Note: the PDK is modified. The flow below ran on IHP SG13G2 with a modified .lib file, in which the cells' delays, pin capacitances and power were randomly rescaled. The results are therefore not those of the original IHP SG13G2. The other PDK files (.lef, .gds, wire RC) are unchanged.

File: src/rtl/forward_hazard_unit.sv
// Operand forwarding select and load-use stall detection for the EXE stage.
// Optional performance counters are built when FWD_PERF_CNT_EN is defined.
module forward_hazard_unit #(
    parameter int ADDR_W  = 4,
    parameter int NUM_SRC = 3,
    parameter int DEPTH   = 2,
    parameter int SEL_W   = $clog2(DEPTH + 1)
) (
    input  logic                      clk,
    input  logic                      rst,
    input  logic                      exe_valid,
    input  logic                      exe_wb_en,
    input  logic                      exe_mem_read,
    input  logic [ADDR_W-1:0]         exe_dest,
    input  logic [NUM_SRC*ADDR_W-1:0] exe_src,
    input  logic [NUM_SRC-1:0]        exe_src_used,
    input  logic [NUM_SRC*ADDR_W-1:0] id_src,
    input  logic [NUM_SRC-1:0]        id_src_used,
    input  logic                      freeze,
    input  logic                      flush,
    output logic [NUM_SRC*SEL_W-1:0]  fwd_sel,
    output logic                      hazard_stall
`ifdef FWD_PERF_CNT_EN
    ,
    output logic [31:0]               stall_cnt,
    output logic [31:0]               fwd_cnt
`endif
);

    logic [DEPTH:1]    slot_valid;
    logic [DEPTH:1]    slot_wb_en;
    logic [ADDR_W-1:0] slot_dest [1:DEPTH];
    logic              id_hit;

    // Shift the EXE producer down the tracked slots unless the pipe is frozen
    always_ff @(posedge clk) begin
        if (rst) begin
            for (int k = 1; k <= DEPTH; k++) begin
                slot_valid[k] <= 1'b0;
                slot_wb_en[k] <= 1'b0;
                slot_dest[k]  <= '0;
            end
        end else if (!freeze) begin
            slot_valid[1] <= exe_valid;
            slot_wb_en[1] <= exe_wb_en;
            slot_dest[1]  <= exe_dest;
            for (int k = 2; k <= DEPTH; k++) begin
                slot_valid[k] <= slot_valid[k-1];
                slot_wb_en[k] <= slot_wb_en[k-1];
                slot_dest[k]  <= slot_dest[k-1];
            end
        end
    end

    // Per operand pick the youngest matching producer; scanning oldest first
    // lets the younger slot overwrite the choice
    always_comb begin
        fwd_sel = '0;
        for (int i = 0; i < NUM_SRC; i++) begin
            for (int k = DEPTH; k >= 1; k--) begin
                if (exe_valid && exe_src_used[i] &&
                    slot_valid[k] && slot_wb_en[k] &&
                    (slot_dest[k] == exe_src[i*ADDR_W +: ADDR_W])) begin
                    fwd_sel[i*SEL_W +: SEL_W] = SEL_W'(k);
                end
            end
        end
    end

    // Load in EXE feeding any read operand in ID stalls, unless flushed
    always_comb begin
        id_hit = 1'b0;
        for (int i = 0; i < NUM_SRC; i++) begin
            if (id_src_used[i] &&
                (id_src[i*ADDR_W +: ADDR_W] == exe_dest)) begin
                id_hit = 1'b1;
            end
        end
        hazard_stall = exe_valid && exe_wb_en && exe_mem_read &&
                       !flush && id_hit;
    end

`ifdef FWD_PERF_CNT_EN
    // Saturating event counters; they keep counting through a freeze
    always_ff @(posedge clk) begin
        if (rst) begin
            stall_cnt <= '0;
            fwd_cnt   <= '0;
        end else begin
            if (hazard_stall && (stall_cnt != 32'hFFFF_FFFF)) begin
                stall_cnt <= stall_cnt + 32'd1;
            end
            if ((|fwd_sel) && (fwd_cnt != 32'hFFFF_FFFF)) begin
                fwd_cnt <= fwd_cnt + 32'd1;
            end
        end
    end
`endif

endmodule

File: config.mk
export PLATFORM = ihp-sg13g2
export DESIGN_NAME = forward_hazard_unit
export DESIGN_NICKNAME = d
export VERILOG_FILES = /design/src/rtl/forward_hazard_unit.sv
export SDC_FILE = /design/constraint.sdc
export NUM_CORES = 1
export LEC_CHECK = 0
export BUFFER_PORTS_ARGS = -buffer_cell sg13g2_buf_4
export CAP_MARGIN = 10
export CORE_AREA = 17 17 80 83
export CTS_CLUSTER_SIZE = 6
export DETAILED_ROUTE_END_ITERATION = 12
export DIE_AREA = 0 0 97 100
export HOLD_SLACK_MARGIN = 0.06
export LIB_FILES = /design/modified/sg13g2_stdcell_typ_1p20V_25C.lib
export PLACE_DENSITY = 0.8
export SYNTH_ARGS = -nofsm -noshare
export SYNTH_HDL_FRONTEND = slang
export SYNTH_SLANG_ARGS = --single-unit
File: constraint.sdc
create_clock -name clk -period 0.99 [get_ports clk]
set_input_delay 0.198 -clock clk [delete_from_list [all_inputs] [get_ports clk]]
set_output_delay 0.198 -clock clk [all_outputs]
set_load 0.02 [all_outputs]
File: ihp-sg13g2_excerpts/config.mk
# Some lines of ihp-sg13g2/config.mk
# A value set with ?= is a default, which the design's own settings replace.
export DONT_USE_CELLS += \
sg13g2_lgcp_1 \
sg13g2_sighold \
sg13g2_slgcp_1 \
sg13g2_dfrbp_2
export IO_PLACER_V ?= Metal2
export IO_PLACER_H ?= Metal3
export MIN_ROUTING_LAYER    ?= Metal2
export MAX_ROUTING_LAYER    ?= Metal5
File: ihp-sg13g2_excerpts/tech.lef
# Some lines of ihp-sg13g2/lef/sg13g2_tech.lef
LAYER Metal1
  TYPE ROUTING ;
  DIRECTION HORIZONTAL ;
  PITCH 0.42 ;
  WIDTH 0.16 ;
END Metal1
LAYER Metal2
  TYPE ROUTING ;
  DIRECTION VERTICAL ;
  PITCH 0.48 ;
  WIDTH 0.20 ;
END Metal2
LAYER Metal3
  TYPE ROUTING ;
  DIRECTION HORIZONTAL ;
  PITCH 0.42 ;
  WIDTH 0.20 ;
END Metal3
LAYER Metal4
  TYPE ROUTING ;
  DIRECTION VERTICAL ;
  PITCH 0.48 ;
  WIDTH 0.20 ;
END Metal4
LAYER Metal5
  TYPE ROUTING ;
  DIRECTION HORIZONTAL ;
  PITCH 0.42 ;
  WIDTH 0.20 ;
END Metal5
# Some lines of ihp-sg13g2/lef/sg13g2_stdcell.lef
SITE CoreSite
  CLASS CORE ;
  SIZE 0.48 BY 3.78 ;
END CoreSite
File: ihp-sg13g2_excerpts/setRC.tcl
# Some lines of ihp-sg13g2/setRC.tcl
# kohm/um and pF/um, for estimates until the routed wires are extracted.
set_layer_rc -layer Metal2 -resistance 2.53519E-03 -capacitance 1.69121E-04
set_layer_rc -layer Metal3 -resistance 1.54329E-03 -capacitance 1.82832E-04
set_layer_rc -layer Metal4 -resistance 6.31424E-04 -capacitance 1.66454E-04
set_layer_rc -layer Metal5 -resistance 6.84051E-04 -capacitance 8.57431E-05
set_wire_rc -signal -resistance 2.07259E-03 -capacitance 1.73072E-04
set_wire_rc -clock -resistance 2.48603E-03 -capacitance 1.44812E-04
File: ihp-sg13g2_excerpts/modified/cells.lib
/* Modified .lib (not the original IHP SG13G2 values) */
/* Excerpt of the modified library that the flow read. Cells: for some kinds of gate, the type with
   the most total area after synthesis of the first run. It also covers part of the worst setup path
   after layout of the first run. Some of that path's arcs have their delay table, with only the
   index points near the path's slews and loads. Further tables are examples, with their first few
   index points only. Everything else is left out. */
/* /design/modified/sg13g2_stdcell_typ_1p20V_25C.lib (modified) */
library (sg13g2_stdcell_typ_1p20V_25C) {
  delay_model : table_lookup;
  capacitive_load_unit (1,pf);
  leakage_power_unit : "1pW";
  time_unit : "1ns";
  voltage_unit : "1V";
  nom_voltage : 1.2;
  power_lut_template (POWER_7x7ds1) {
    variable_1 : input_transition_time;
    variable_2 : total_output_net_capacitance;
  }
  lu_table_template (TIMING_DELAY_7x7ds1) {
    variable_1 : input_net_transition;
    variable_2 : total_output_net_capacitance;
  }
  power_lut_template (passive_POWER_7x1ds1) {
    variable_1 : input_transition_time;
  }
  cell (sg13g2_a21oi_1) {
    area : 9.072;
    cell_leakage_power : 133.938;
    pin (Y) {
      direction : "output";
      function : "!((A1*A2)+B1)";
      timing () {
        related_pin : "A1";
        timing_sense : negative_unate;
        timing_type : combinational;
        cell_rise (TIMING_DELAY_7x7ds1) {
          index_1 ("0.0186, 0.0966, 0.174");
          index_2 ("0.001, 0.0234");
          values ( \
            "0.0267388, 0.101861", \
            "0.0414092, 0.120362", \
            "0.0494399, 0.135918" \
          );
        }
      }
      internal_power () {
        related_pin : "B1";
        rise_power (POWER_7x7ds1) {
          index_1 ("0.0186, 0.0966");
          index_2 ("0.001, 0.0234");
          values ( \
            "0.00262369, 0.00314717", \
            "0.00255414, 0.00285601" \
          );
        }
      }
    }
    pin (A1) {
      direction : "input";
      capacitance : 0.00337559;
    }
    pin (A2) {
      direction : "input";
      capacitance : 0.00341543;
    }
    pin (B1) {
      direction : "input";
      capacitance : 0.00322368;
    }
  }
  cell (sg13g2_and3_1) {
    area : 12.7008;
    cell_leakage_power : 272.791;
    pin (X) {
      direction : "output";
      function : "(A*B*C)";
      timing () {
        related_pin : "A";
        timing_sense : positive_unate;
        timing_type : combinational;
        cell_rise (TIMING_DELAY_7x7ds1) {
          index_1 ("0.0186, 0.0966, 0.174");
          index_2 ("0.001, 0.0234");
          values ( \
            "0.0575363, 0.105925", \
            "0.077888, 0.126604", \
            "0.0927034, 0.142401" \
          );
        }
      }
    }
    pin (A) {
      direction : "input";
      capacitance : 0.00304286;
    }
    pin (B) {
      direction : "input";
      capacitance : 0.00301729;
    }
    pin (C) {
      direction : "input";
      capacitance : 0.00302698;
    }
  }
  cell (sg13g2_buf_1) {
    area : 7.2576;
    cell_leakage_power : 266.967;
    pin (X) {
      direction : "output";
      function : "A";
    }
    pin (A) {
      direction : "input";
      capacitance : 0.00199178;
    }
  }
  cell (sg13g2_buf_4) {
    area : 14.5152;
    pin (X) {
      direction : "output";
      function : "A";
      timing () {
        related_pin : "A";
        timing_sense : positive_unate;
        timing_type : combinational;
        cell_rise (TIMING_DELAY_7x7ds1) {
          index_1 ("0.0186, 0.0966, 0.174");
          index_2 ("0.001, 0.0936");
          values ( \
            "0.0375572, 0.0776302", \
            "0.0596579, 0.100358", \
            "0.0752966, 0.117307" \
          );
        }
      }
    }
    pin (A) {
      direction : "input";
      capacitance : 0.00325789;
    }
  }
  cell (sg13g2_dfrbpq_1) {
    area : 48.9888;
    cell_leakage_power : 658.566;
    pin (Q) {
      direction : "output";
      function : "IQ";
      timing () {
        related_pin : "CLK";
        timing_sense : non_unate;
        timing_type : rising_edge;
        cell_rise (TIMING_DELAY_7x7ds1) {
          index_1 ("0.0186, 0.0966, 0.174");
          index_2 ("0.0234, 0.039, 0.0648");
          values ( \
            "0.17946, 0.214546, 0.272761", \
            "0.210359, 0.245539, 0.303463", \
            "0.231053, 0.266224, 0.324139" \
          );
        }
      }
    }
    pin (CLK) {
      direction : "input";
      capacitance : 0.00318513;
      internal_power () {
        rise_power (passive_POWER_7x1ds1) {
          index_1 ("0.0186, 0.0966");
          values ( \
            "0.00695948, 0.00671611" \
          );
        }
      }
    }
    pin (D) {
      direction : "input";
      capacitance : 0.00163256;
    }
    pin (RESET_B) {
      direction : "input";
      capacitance : 0.00584966;
    }
    ff (IQ,IQN) {
      clear : "RESET_B'";
      clocked_on : "CLK";
      next_state : "D";
    }
  }
  cell (sg13g2_inv_4) {
    area : 10.8864;
    cell_leakage_power : 337.533;
    pin (Y) {
      direction : "output";
      function : "!(A)";
      timing () {
        related_pin : "A";
        timing_sense : negative_unate;
        timing_type : combinational;
        cell_rise (TIMING_DELAY_7x7ds1) {
          index_1 ("0.0186, 0.0966");
          index_2 ("0.001, 0.0936, 0.156");
          values ( \
            "0.011697, 0.0590867, 0.0894712", \
            "0.0217462, 0.0887768, 0.120337" \
          );
        }
      }
    }
    pin (A) {
      direction : "input";
      capacitance : 0.0140264;
    }
  }
  cell (sg13g2_nand2b_1) {
    area : 9.072;
    cell_leakage_power : 149.197;
    pin (Y) {
      direction : "output";
      function : "!(!A_N*B)";
    }
    pin (A_N) {
      direction : "input";
      capacitance : 0.0024664;
    }
    pin (B) {
      direction : "input";
      capacitance : 0.00332791;
    }
  }
  cell (sg13g2_nand3_1) {
    area : 9.072;
    pin (Y) {
      direction : "output";
      function : "!(A*B*C)";
      timing () {
        related_pin : "A";
        timing_sense : negative_unate;
        timing_type : combinational;
        cell_fall (TIMING_DELAY_7x7ds1) {
          index_1 ("0.0966, 0.174");
          index_2 ("0.001, 0.0234");
          values ( \
            "0.0645612, 0.201885", \
            "0.0796389, 0.234666" \
          );
        }
      }
    }
    pin (A) {
      direction : "input";
      capacitance : 0.00316775;
    }
    pin (B) {
      direction : "input";
      capacitance : 0.00331044;
    }
    pin (C) {
      direction : "input";
      capacitance : 0.00327709;
    }
  }
  cell (sg13g2_nor4_1) {
    area : 10.8864;
    cell_leakage_power : 202.516;
    pin (Y) {
      direction : "output";
      function : "!(A+B+C+D)";
    }
    pin (A) {
      direction : "input";
      capacitance : 0.00331529;
    }
    pin (B) {
      direction : "input";
      capacitance : 0.00333333;
    }
    pin (C) {
      direction : "input";
      capacitance : 0.00329929;
    }
    pin (D) {
      direction : "input";
      capacitance : 0.00314417;
    }
  }
  cell (sg13g2_nor4_2) {
    area : 21.7728;
    pin (Y) {
      direction : "output";
      function : "!(A+B+C+D)";
      timing () {
        related_pin : "A";
        timing_sense : negative_unate;
        timing_type : combinational;
        cell_rise (TIMING_DELAY_7x7ds1) {
          index_1 ("0.0186, 0.0966");
          index_2 ("0.001, 0.0468");
          values ( \
            "0.102308, 0.355225", \
            "0.125727, 0.37915" \
          );
        }
      }
    }
    pin (A) {
      direction : "input";
      capacitance : 0.00639236;
    }
    pin (B) {
      direction : "input";
      capacitance : 0.00634605;
    }
    pin (C) {
      direction : "input";
      capacitance : 0.00629599;
    }
    pin (D) {
      direction : "input";
      capacitance : 0.00614271;
    }
  }
  cell (sg13g2_or3_1) {
    area : 12.7008;
    cell_leakage_power : 236.531;
    pin (X) {
      direction : "output";
      function : "(A+B+C)";
      timing () {
        related_pin : "A";
        timing_sense : positive_unate;
        timing_type : combinational;
        cell_rise (TIMING_DELAY_7x7ds1) {
          index_1 ("0.0186, 0.0966");
          index_2 ("0.001, 0.0234, 0.039");
          values ( \
            "0.0639108, 0.130875, 0.174148", \
            "0.104388, 0.171742, 0.214976" \
          );
        }
      }
    }
    pin (A) {
      direction : "input";
      capacitance : 0.00334656;
    }
    pin (B) {
      direction : "input";
      capacitance : 0.00326064;
    }
    pin (C) {
      direction : "input";
      capacitance : 0.00309997;
    }
  }
  cell (sg13g2_tiehi) {
    area : 7.2576;
    cell_leakage_power : 94.0671;
    pin (L_HI) {
      direction : "output";
      function : "1";
    }
  }
  cell (sg13g2_xor2_1) {
    area : 14.5152;
    cell_leakage_power : 454.65;
    pin (X) {
      direction : "output";
      function : "(A^B)";
      timing () {
        related_pin : "B";
        timing_sense : non_unate;
        timing_type : combinational;
        cell_fall (TIMING_DELAY_7x7ds1) {
          index_1 ("0.0186, 0.0966");
          index_2 ("0.001, 0.0234");
          values ( \
            "0.0269403, 0.0925642", \
            "0.0472047, 0.12153" \
          );
        }
      }
      internal_power () {
        related_pin : "B";
        rise_power (POWER_7x7ds1) {
          index_1 ("0.0186, 0.0966, 0.174");
          index_2 ("0.001, 0.0234");
          values ( \
            "0.00697626, 0.00656519", \
            "0.00629211, 0.0062376", \
            "0.0061393, 0.00616009" \
          );
        }
      }
    }
    pin (A) {
      direction : "input";
      capacitance : 0.00517074;
    }
    pin (B) {
      direction : "input";
      capacitance : 0.00462205;
    }
  }
}
The following results are with the modified .lib, not the original.
---- Yosys cells after proc, flatten, opt, wreduce, memory -nomap -nowiden ----
Memories as Yosys holds them, arrays and structs flattened.
Cells that the tools add are included.
storage, ports and cells
  bits in registers ....................... 4
  input bits .............................. 41
  logic and storage cells ................. 59
  memories ................................ 1
  bits in writable memories ............... 8
memories
  memory     words  bits a word  rd ports  clocked after memory_dff  wr ports  RTL line  RTL
  slot_dest  2      4            2         0                         2         32        logic [ADDR_W-1:0] slot_dest [1:DEPTH];
cells by class
  muxes and demuxes ....................... 16
  reductions and logical operators ........ 29
  bitwise logic cells ..................... 2
  equal/unequal tests ..................... 9
operators with widths
  operator             number
  $eq A4 B4 Y1         9
  $logic_and A1 B1 Y1  28
  $mux W2              6
  $mux W1              8
  $mux W4              2
  $or A1 B1 Y1         2
  $logic_not A1 Y1     1

---- Longest topological paths before layout ----
Gate-level depths: netlist of the first run.
  depth after elaboration ................. 6
  depth in mapped cells ................... 4
  mapped depth without buffers ............ 4

---- Least setup slack after synthesis of the first run ----
OpenSTA, ideal clock, no wires.
  kind .................................... input-to-output
  from .................................... input exe_valid
  to ...................................... output fwd_sel[1]
  buffers on the path ..................... 0
  stages .................................. 4
  path slack .............................. 0.110 ns
  data required time ...................... 0.792 ns
  arrival ................................. 0.682 ns
  cells stage by stage .................... nand3_1 nor4_1 nand3_1 nor2_1
between the ends
  cells in the longest elaborated chain, start to end .. 6
  elaborated cells between the ends (all ways) .. 9
  classes of those cells .................. mux: 2; reduce/logical: 7
ends and longest elaborated chain
  element                           RTL line  RTL
  start, declared                   11        input logic exe_valid,
  $logic_and A1 B1 Y1 *             61        if (exe_valid && exe_src_used[i] &&
  $logic_and A1 B1 Y1               61
  $logic_and A1 B1 Y1 (2 in a row)  62        slot_valid[k] && slot_wb_en[k] &&
  $mux W2                           61
  $mux W2 *                         61
  end, declared                     21        output logic [NUM_SRC*SEL_W-1:0] fwd_sel,
Every way passes the cells marked *; elsewhere a longest branch is shown, timed or not.

---- Use of the excerpt's cells after synthesis of the first run ----
cells by type
  cell type                     number  area (µm²)
  dfrbpq_1                      12      587.9
  xor2_1                        21      304.8
  a21oi_1                       12      108.9
  nand2b_1                      12      108.9
  nor4_1                        7       76.2
  nand3_1                       5       45.4
  and3_1                        3       38.1
  buf_1                         4       29.0
  or3_1                         1       12.7
  inv_4                         1       10.9
  tiehi                         1       7.3
  types not in the excerpt (5)  37      391.9
  all cells                     116     1721.9

---- Worst setup path after layout of the first run, arc by arc ----
With extracted wires. A load is pins plus wire; the timer also models wire resistance, so a delay can differ from the table's value at that load.
launch
  kind .................................... reg-to-output
  launch clock arrival .................... 0.0840 ns
arc by arc
  cell type  pins    transitions  wire delay to the input (ns)  input slew (ns)  output load (pF)  arc delay (ns)
  dfrbpq_1   CLK->Q  rise->rise   0.0000                        0.0359           0.0262            0.1922
  xor2_1     B->X    rise->fall   0.0006                        0.0908           0.0156            0.0935
  nor4_2     A->Y    fall->rise   0.0004                        0.0784           0.0059            0.1472
  nand3_1    A->Y    rise->fall   0.0001                        0.1038           0.0064            0.0993
  nor2_1     A->Y    fall->rise   0.0001                        0.0801           0.0053            0.0801
  buf_4      A->X    rise->rise   0.0000                        0.0604           0.0236            0.0591
at the end point
  arrival ................................. 0.7570 ns
  data required time ...................... 0.7920 ns
  path slack .............................. 0.0350 ns

The following results are with the modified .lib, not the original.
==> reports/results.ini, run 1 <==
[status]
outcome = finished clean

[floorplan]
core_area_um2 = 3770
dieArea_um2 = 9700
die_h_um = 100
die_w_um = 97
start_util_pct = 45.6
ioPinCount = 48
std_cell_rows = 16
n_tap_cell = 0

[clock_network]
cts_inserted_buffers = 3
cts_tree = built
insertion_delay_ps = 80
path_clk_slew_ps = 40
clockBufferDepth = 2
cts_setup_buffers = 0
cts_sinks = 12
htree_levels = 1
cts-root-buf = buf_2

[route]
dr.pass1.iters = 4
metal2Wirelength_um = 2030
drc_errors = 0
drt-total-wl_um = 4160
routedWlPerCell_um = 23.1
vias_per_cell = 5.32
drt_iter0_drc = 51
dr_wl_metal4_um = 50
routed-wl-metal3_um = 2080
vias = 957
ant_nets = 0

[timing]
finalCritPeriodShare_pct = 96.5
tightest_slew_ps = 128
fin_crit_ps = 955
finalHoldViolCount = 0
drv_fanout = 0
final-setup-viol-count = 0
drv_slew = 0
clock_skew_ps = 0.453
fmax_mhz = 1050
maxSlewHeadroom_pct = 94.9
rsz0062_at_grt = yes

[worst_setup_path]
r2r-end = slot_dest[2][3]$_SDFFCE_PN0P_
critical_path.max_stage_delay_ps = 190
crit_type = reg2out
crit_start = slot_dest[2][2]$_SDFFCE_PN0P_
crit-reg2reg-launch = slot_dest[1][3]$_SDFFCE_PN0P_
worstPathArrival_ps = 760
end_kind = output port
rr_worst_depth = 2
cp-endpoint = fwd_sel[3]
cp_cell_sequence = xor2_1 > nor4_2 > nand3_1 > nor2_1 > buf_4
r2r_setup_slack_ps = 560
slowest_stage = dfrbpq_1
worstPathMaxFanout = 4
required_ps = 790
cp-start-kind = flip-flop

[yosys]
synth.distinct_cells = 16
yosysSeqAreaShare_pct = 34.1
synthesis.area_um2 = 1720
ys_warn_count = 1
synth-seq-cells = 12
syn_inst = 116
synth.avg_cell_area_um2 = 14.8

[finish]
final_cell_mix = 47 x buf_4, 21 x xor2_1, 15 x xnor2_1
fin_cells = 180
diodes = 0
finish.utilization_pct = 68.8
ff_latch_area_um2 = 588
syn2layout_area_growth_pct = 50.9
multi_input_area_um2 = 1150
drive_above_1_share_pct = 31.7
final_nets = 223
final_common_cell = buf_4
fill_cells = 182

[min_path]
hold_depth = 2
hp-class = in2reg

[global_route]
grt_remaining_overflow = 0
grt_pass1_wl_um = 6380
grt_antenna_before_repair = 0
grt_pass1_vias = 1031
grt_use_total_pct = 6.26
grt_max_degree = 9

[flow_run]
cap_violations = 0

[power_and_ir_drop]
cellPowerDensity_nw_per_um2 = 329
p_leak_uw = 0.167
irDropWorstVdd_mv = 1.46

[place]
hpwl_um = 3590
io_buffers = 47
dp.cells = 177
gp_congestion = 0.562

-- logic make-up (layout without fill, tap and decap cells) --
kind of cell	after synthesis	in the layout	share of synthesized area, %
other cells	1	12	0.421
xor+xnor	36	36	30.3
flops	12	12	34.1
simple gates	50	50	26.4
compound gates	12	12	6.32
buf+inv	5	58	2.32
-- worst min-delay path by stage --
stage / startpoint / endpoint
4_1_cts: rst / slot_dest[1][2]$_SDFFCE_PN0P_
2_1_floorplan: slot_valid[2]$_SDFFE_PP0N_ / slot_valid[2]$_SDFFE_PP0N_
5_1_grt: rst / slot_dest[2][1]$_SDFFCE_PN0P_
3_3_place_gp: slot_valid[2]$_SDFFE_PP0N_ / slot_valid[2]$_SDFFE_PP0N_
6_report: rst / slot_dest[1][2]$_SDFFCE_PN0P_
3_5_place_dp: slot_valid[2]$_SDFFE_PP0N_ / slot_valid[2]$_SDFFE_PP0N_
-- where the power goes --
part / total [µW] / switching [µW] / internal (µW)
sequential: 444 / 16.4 / 428
combinational: 240 / 92.4 / 147
clock: 170 / 97.1 / 72.6
total: 854 / 206 / 648
-- cell type report --
cell class	count	area share (%)
Tie cell	12	3.35
Multi-Input combinational cell	98	44.3
Timing Repair Buffer	54	28.2
Clock buffer	3	1.05
Inverter	1	0.419
Sequential cell	12	22.6
-- routing by layer --
metal | GRT usage, % | share of wire (%)
Metal5 | 0 | 0
Metal2 | 16.0 | 49
Metal4 | 0 | 1.2
Metal3 | 9.95 | 50
-- cell usage after synthesis (all sizes together) --
cell type  count  share of area, %
xor2          21                18
xnor2         15                13
nand2         14               5.9
a21oi         12               6.3
dfrbpq        12                34
nand2b        12               6.3
nor4           7               4.4
nand3          5               2.6
buf            4               1.7
and3           3               2.2
nand4          3               1.9
nor2           3               1.3
nor3           2               1.1
inv            1              0.63
or3            1              0.74
tiehi          1              0.42
-- critical path: cells and delay by family (launching register included) --
family / cells / cell delay, ps
xor gates and xnor gates: 1 / 90
DFF: 1 / 190
buffers and inverters: 1 / 60
and+or+nand+nor: 3 / 330
-- metrics by stage --
step	hold slack, ps	TNS [ps]	power [µW]	cell area (µm²)	worst slack, ps
final	192	0	854	2600	35.0
after global routing	188	-17.9	895	2600	-17.9
after CTS	190	0	852	2530	15.0
after detailed placement	229	0	679	2510	40.3
after global placement	229	0	672	2510	80.4
after floorplan	216	0	539	1800	110
-- registers in the layout, indices dropped and copies added, names as in the netlist --
signal      count
slot_dest       8
slot_valid      2
slot_wb_en      2
-- what timing repair did --
item / in CTS / in global routing
endpoints found under the setup margin: 0 / 4
gates resized for setup: 0 / 6
hold buffers: 0 / 0
No activity file was read; power rests on OpenSTA's default activity.
==> run 2, diff against run 1 <==
==> constraint.sdc (replaced) <==
create_clock -name clk -period 1.16 [get_ports clk]
set_input_delay 0.232 -clock clk [delete_from_list [all_inputs] [get_ports clk]]
set_output_delay 0.232 -clock clk [all_outputs]
set_load 0.02 [all_outputs]
The following results are with the modified .lib, not the original.
==> run 2 against run 1 <==
Against the previous run:
- core utilization fell by 2.3 points
- count of clock-buffer cells in the layout did not move
- total power decreased by 15%
- largest cell class unchanged
==> reports/results.ini, run 2 (same netlist as run 1, synthesis figures left out) <==
[finish]
final_nets = 220
final_common_cell = buf_4
drive_above_1_share_pct = 28.8
final_cell_mix = 47 x buf_4, 21 x xor2_1, 15 x xnor2_1
postLayoutCellArea_um2 = 2510
diodes = 0
finish.utilization_pct = 66.5
fill_cells = 208
largest_reg_flops = 8
regMostFlops = slot_dest
syn2layout_area_growth_pct = 45.8
reg_top3 = slot_dest: 8 flops, slot_valid: 2 flops, slot_wb_en: 2 flops

[worst_setup_path]
crit_type = in2out
required_ps = 930
end_kind = output port
worstPathMaxFanout = 4
cp-start-kind = input pin
worstPathArrival_ps = 830

[floorplan]
core_area_um2 = 3770
die_h_um = 100
n_tap_cell = 0
die_w_um = 97
std_cell_rows = 16
start_util_pct = 45.6
dieArea_um2 = 9700
ioPinCount = 48

[timing]
drv_fanout = 0
maxSlewHeadroom_pct = 93.1
drv_slew = 0
final-setup-viol-count = 0
tns_ps = 0
rsz0062_at_grt = no
clock_skew_ps = 0.101
fin_crit_ps = 1070
hold_ws_ps = 226
fmax_mhz = 937
finalHoldViolCount = 0
finalCritPeriodShare_pct = 92.0
tightest_slew_ps = 174

[clock_network]
cts_inserted_buffers = 3
cts_setup_buffers = 0
cts_tree = built
cts-root-buf = buf_2
insertion_delay_ps = 80
path_clk_slew_ps = 40
htree_levels = 1
hold_buffers = 0
cts-resized-gates = 0
cts_sinks = 12
clockBufferDepth = 2

[power_and_ir_drop]
power_uw = 727
cellPowerDensity_nw_per_um2 = 289
irDropWorstVdd_mv = 2.43
p_leak_uw = 0.168

[place]
gp_congestion = 0.552
hpwl_um = 3660
placed_cell_area_um2 = 2480
io_buffers = 47

[global_route]
grt_max_degree = 9
grt_pass1_wl_um = 6550
grt_remaining_overflow = 0
grt_antenna_before_repair = 0
grt_pass1_vias = 1026
grt_use_total_pct = 6.35

[status]
outcome = finished clean

[route]
dr.pass1.iters = 4
vias_per_cell = 5.33
drt-total-wl_um = 4140
drc_errors = 0
drt_iter0_drc = 54
vias = 943
ant_nets = 0
routedWlPerCell_um = 23.4

[flow_run]
cap_violations = 0

[min_path]
hp-class = in2reg

run 2: path summary, 6_finish.rpt:
check | start | end | slack (ps) | depth (start not counted)
max | exe_valid | fwd_sel[1] | 90 | 6
max reg2reg | slot_dest[1][3]$_SDFFCE_PN0P_ | slot_dest[1][3]$_SDFFCE_PN0P_ | 730 | 2
min reg2reg | slot_valid[2]$_SDFFE_PP0N_ | slot_valid[2]$_SDFFE_PP0N_ | 240 | 2
min | rst | slot_dest[1][2]$_SDFFCE_PN0P_ | 230 | 2
run 2: power by group:
| group | switching (µW) | internal (µW) |
|---|---|---|
| combinational | 72.8 | 125 |
| sequential | 14.5 | 365 |
| clock | 86.8 | 62.2 |
| total | 174 | 552 |
run 2: per-stage QoR:
| stage | setup slack [ps] | std cells |
|---|---|---|
| 3_3_place_gp | 125 | 174 |
| 6_report | 93.1 | 177 |
| 2_1_floorplan | 212 | 127 |
| 3_5_place_dp | 88.4 | 174 |
| 5_1_grt | 15.5 | 177 |
| 4_1_cts | 85.4 | 177 |
run 2: area by class of cell:
| class | instances | area, µm² | share of cell area [%] |
|---|---|---|---|
| timing repair buffer | 51 | 711 | 28.3 |
| clock buffer | 3 | 27.2 | 1.08 |
| inverter | 1 | 10.9 | 0.434 |
| sequential | 12 | 588 | 23.4 |
| multi-input combinational | 98 | 1090 | 43.3 |
| tie | 12 | 87.1 | 3.47 |
run 2: critical path, cell delays in order:
cell and delay, ps:
buf_4 40, nand3_1 130, nor4_1 200, nand3_1 110
nor2_1 60, buf_4 60
run 2: layer usage:
| layer | routed length [µm] | vias up | global-route usage [%] |
|---|---|---|---|
| Metal3 | 2040 | 7 | 10.1 |
| Metal5 | 0 | - | 0 |
| Metal4 | 25 | 0 | 0 |
| Metal2 | 2080 | 427 | 16.2 |
| Metal1 | - | 509 | - |
==> run 3, diff against run 2 <==
==> constraint.sdc (replaced) <==
create_clock -name clk -period 1.16 [get_ports clk]
set_input_delay 0.29 -clock clk [delete_from_list [all_inputs] [get_ports clk]]
set_output_delay 0.29 -clock clk [all_outputs]
set_load 0.02 [all_outputs]
The following results are with the modified .lib, not the original.
==> run 3 against run 2 <==
Against the previous run:
- largest cell class unchanged
- count of clock-buffer cells in the layout is the same
- sequential power about the same
- critical path type unchanged
- combinational power about the same
- fmax decreased by 3.3%
- register-to-register slack hardly changed
- worst setup slack worse by 36 ps
- routed wire length fell by 2.0%
- global-route usage hardly changed
- largest power group unchanged
- clock skew about the same
==> reports/results.ini, run 3 (same netlist as run 1, synthesis figures left out) <==
[clock_network]
cts_setup_buffers = 0
cts_sinks = 12
htree_levels = 1
cts_inserted_buffers = 3
path_clk_slew_ps = 40
cts-root-buf = buf_2
insertion_delay_ps = 80
cts_tree = built
clockBufferDepth = 2

[global_route]
grt_antenna_before_repair = 0
grt_pass1_wl_um = 6490
grt_max_degree = 9
metal4_usage_pct = 0
top_usage_layer = Metal2
grtUsagemetal3_pct = 10.3
grt_pass1_vias = 1029
use_metal2_pct = 16.1
grt_use_total_pct = 6.40
grt_remaining_overflow = 0

[finish]
diodes = 0
ff_latch_area_um2 = 588
final_cell_mix = 47 x buf_4, 21 x xor2_1, 15 x xnor2_1
drive_above_1_share_pct = 29.4
postLayoutCellArea_um2 = 2550
syn2layout_area_growth_pct = 48.4
multi_input_area_um2 = 1110
fill_cells = 189
final_nets = 223
regMostFlops = slot_dest
reg_top3 = slot_dest: 8 flops, slot_valid: 2 flops, slot_wb_en: 2 flops
largest_reg_flops = 8
finish.utilization_pct = 67.7
final_common_cell = buf_4

[timing]
drv_fanout = 0
fmax_mhz = 906
rsz0062_at_grt = no
tns_ps = 0
drv_slew = 0
final-setup-viol-count = 0
maxSlewHeadroom_pct = 94.8
tightest_slew_ps = 130
fin_crit_ps = 1100
clock_skew_ps = 0.143
finalCritPeriodShare_pct = 95.1
finalHoldViolCount = 0

[worst_setup_path]
cp_cell_sequence = buf_4 > nand3_1 > buf_1 > nor4_1 > and3_1 > nor2_1 > buf_4
crit_type = in2out
slowest_stage = nor4_1
worstPathArrival_ps = 810
end_kind = output port
cp-start-kind = input pin
required_ps = 870
critical_path.max_stage_delay_ps = 160
worstPathMaxFanout = 4
crit_buf_inv = 3
cpMostUsedCell = buf_4
cp_top_family = simple AND/OR/NAND/NOR gates

[floorplan]
ioPinCount = 48
dieArea_um2 = 9700
start_util_pct = 45.6
die_w_um = 97
die_h_um = 100
core_area_um2 = 3770
n_tap_cell = 0
std_cell_rows = 16

[route]
drt-total-wl_um = 4060
vias_per_cell = 5.34
vias = 962
drt_iter0_drc = 49
routedWlPerCell_um = 22.5
drc_errors = 0
dr.pass1.iters = 4
ant_nets = 0

[place]
io_buffers = 47
placed_cell_area_um2 = 2510
hpwl_um = 3520
gp_congestion = 0.562

[power_and_ir_drop]
cellPowerDensity_nw_per_um2 = 284
p_leak_uw = 0.169
irDropWorstVdd_mv = 7.54

[flow_run]
cap_violations = 0

[status]
outcome = finished clean

[min_path]
hp-class = reg2reg

## run 3: cell count changes in the layout (fill, tap and decap cells not counted), sizes merged
cell	change
buf	+3
## run 3: final timing paths
kind | cells past startpoint | slack, ps | end | from
max | 7 | 60 | fwd_sel[3] | exe_valid
min reg2reg | 2 | 240 | slot_valid[2]$_SDFFE_PP0N_ | slot_valid[2]$_SDFFE_PP0N_
min | 2 | 240 | slot_valid[2]$_SDFFE_PP0N_ | slot_valid[2]$_SDFFE_PP0N_
max reg2reg | 2 | 730 | slot_dest[2][3]$_SDFFCE_PN0P_ | slot_dest[1][3]$_SDFFCE_PN0P_
## run 3: per-layer routing
layer | share of wire (%) | wire, µm
Metal5 | 0 | 0
Metal4 | 2.4 | 96
Metal2 | 47 | 1900
Metal3 | 51 | 2060
## run 3: final cells by class
class | instances | area share, %
multi-input cells | 98 | 43.4
clock buffers | 3 | 1.07
repair buffers | 54 | 28.7
inverters | 1 | 0.426
flip-flops and latches | 12 | 23.0
tie cells | 12 | 3.41
## run 3: tightest hold or removal path, stage by stage, from the launching register on
cell      delay, ps
dfrbpq_1        150
nand2_1          40
a21oi_1          30
## run 3: timing repair
| action | 4_1_cts | 5_1_grt |
|---|---|---|
| hold buffers | 0 | 0 |
| endpoints found under the setup margin | 0 | 1 |
| resized for setup | 0 | 2 |
## run 3: per-stage QoR
| step | std cells | hold slack (ps) | worst slack [ps] | total power, µW |
|---|---|---|---|---|
| 2_1_floorplan | 127 | 216 | 96.3 | 460 |
| 5_1_grt | 180 | 249 | 3.29 | 762 |
| 3_3_place_gp | 177 | 229 | 65.9 | 573 |
| 6_report | 180 | 237 | 56.8 | 724 |
| 4_1_cts | 180 | 241 | 36.0 | 729 |
| 3_5_place_dp | 177 | 231 | 39.6 | 578 |
## run 3: power breakdown
part	internal, µW	switching, µW
clock	62.0	84.2
sequential	365	14.5
combinational	126	72.6
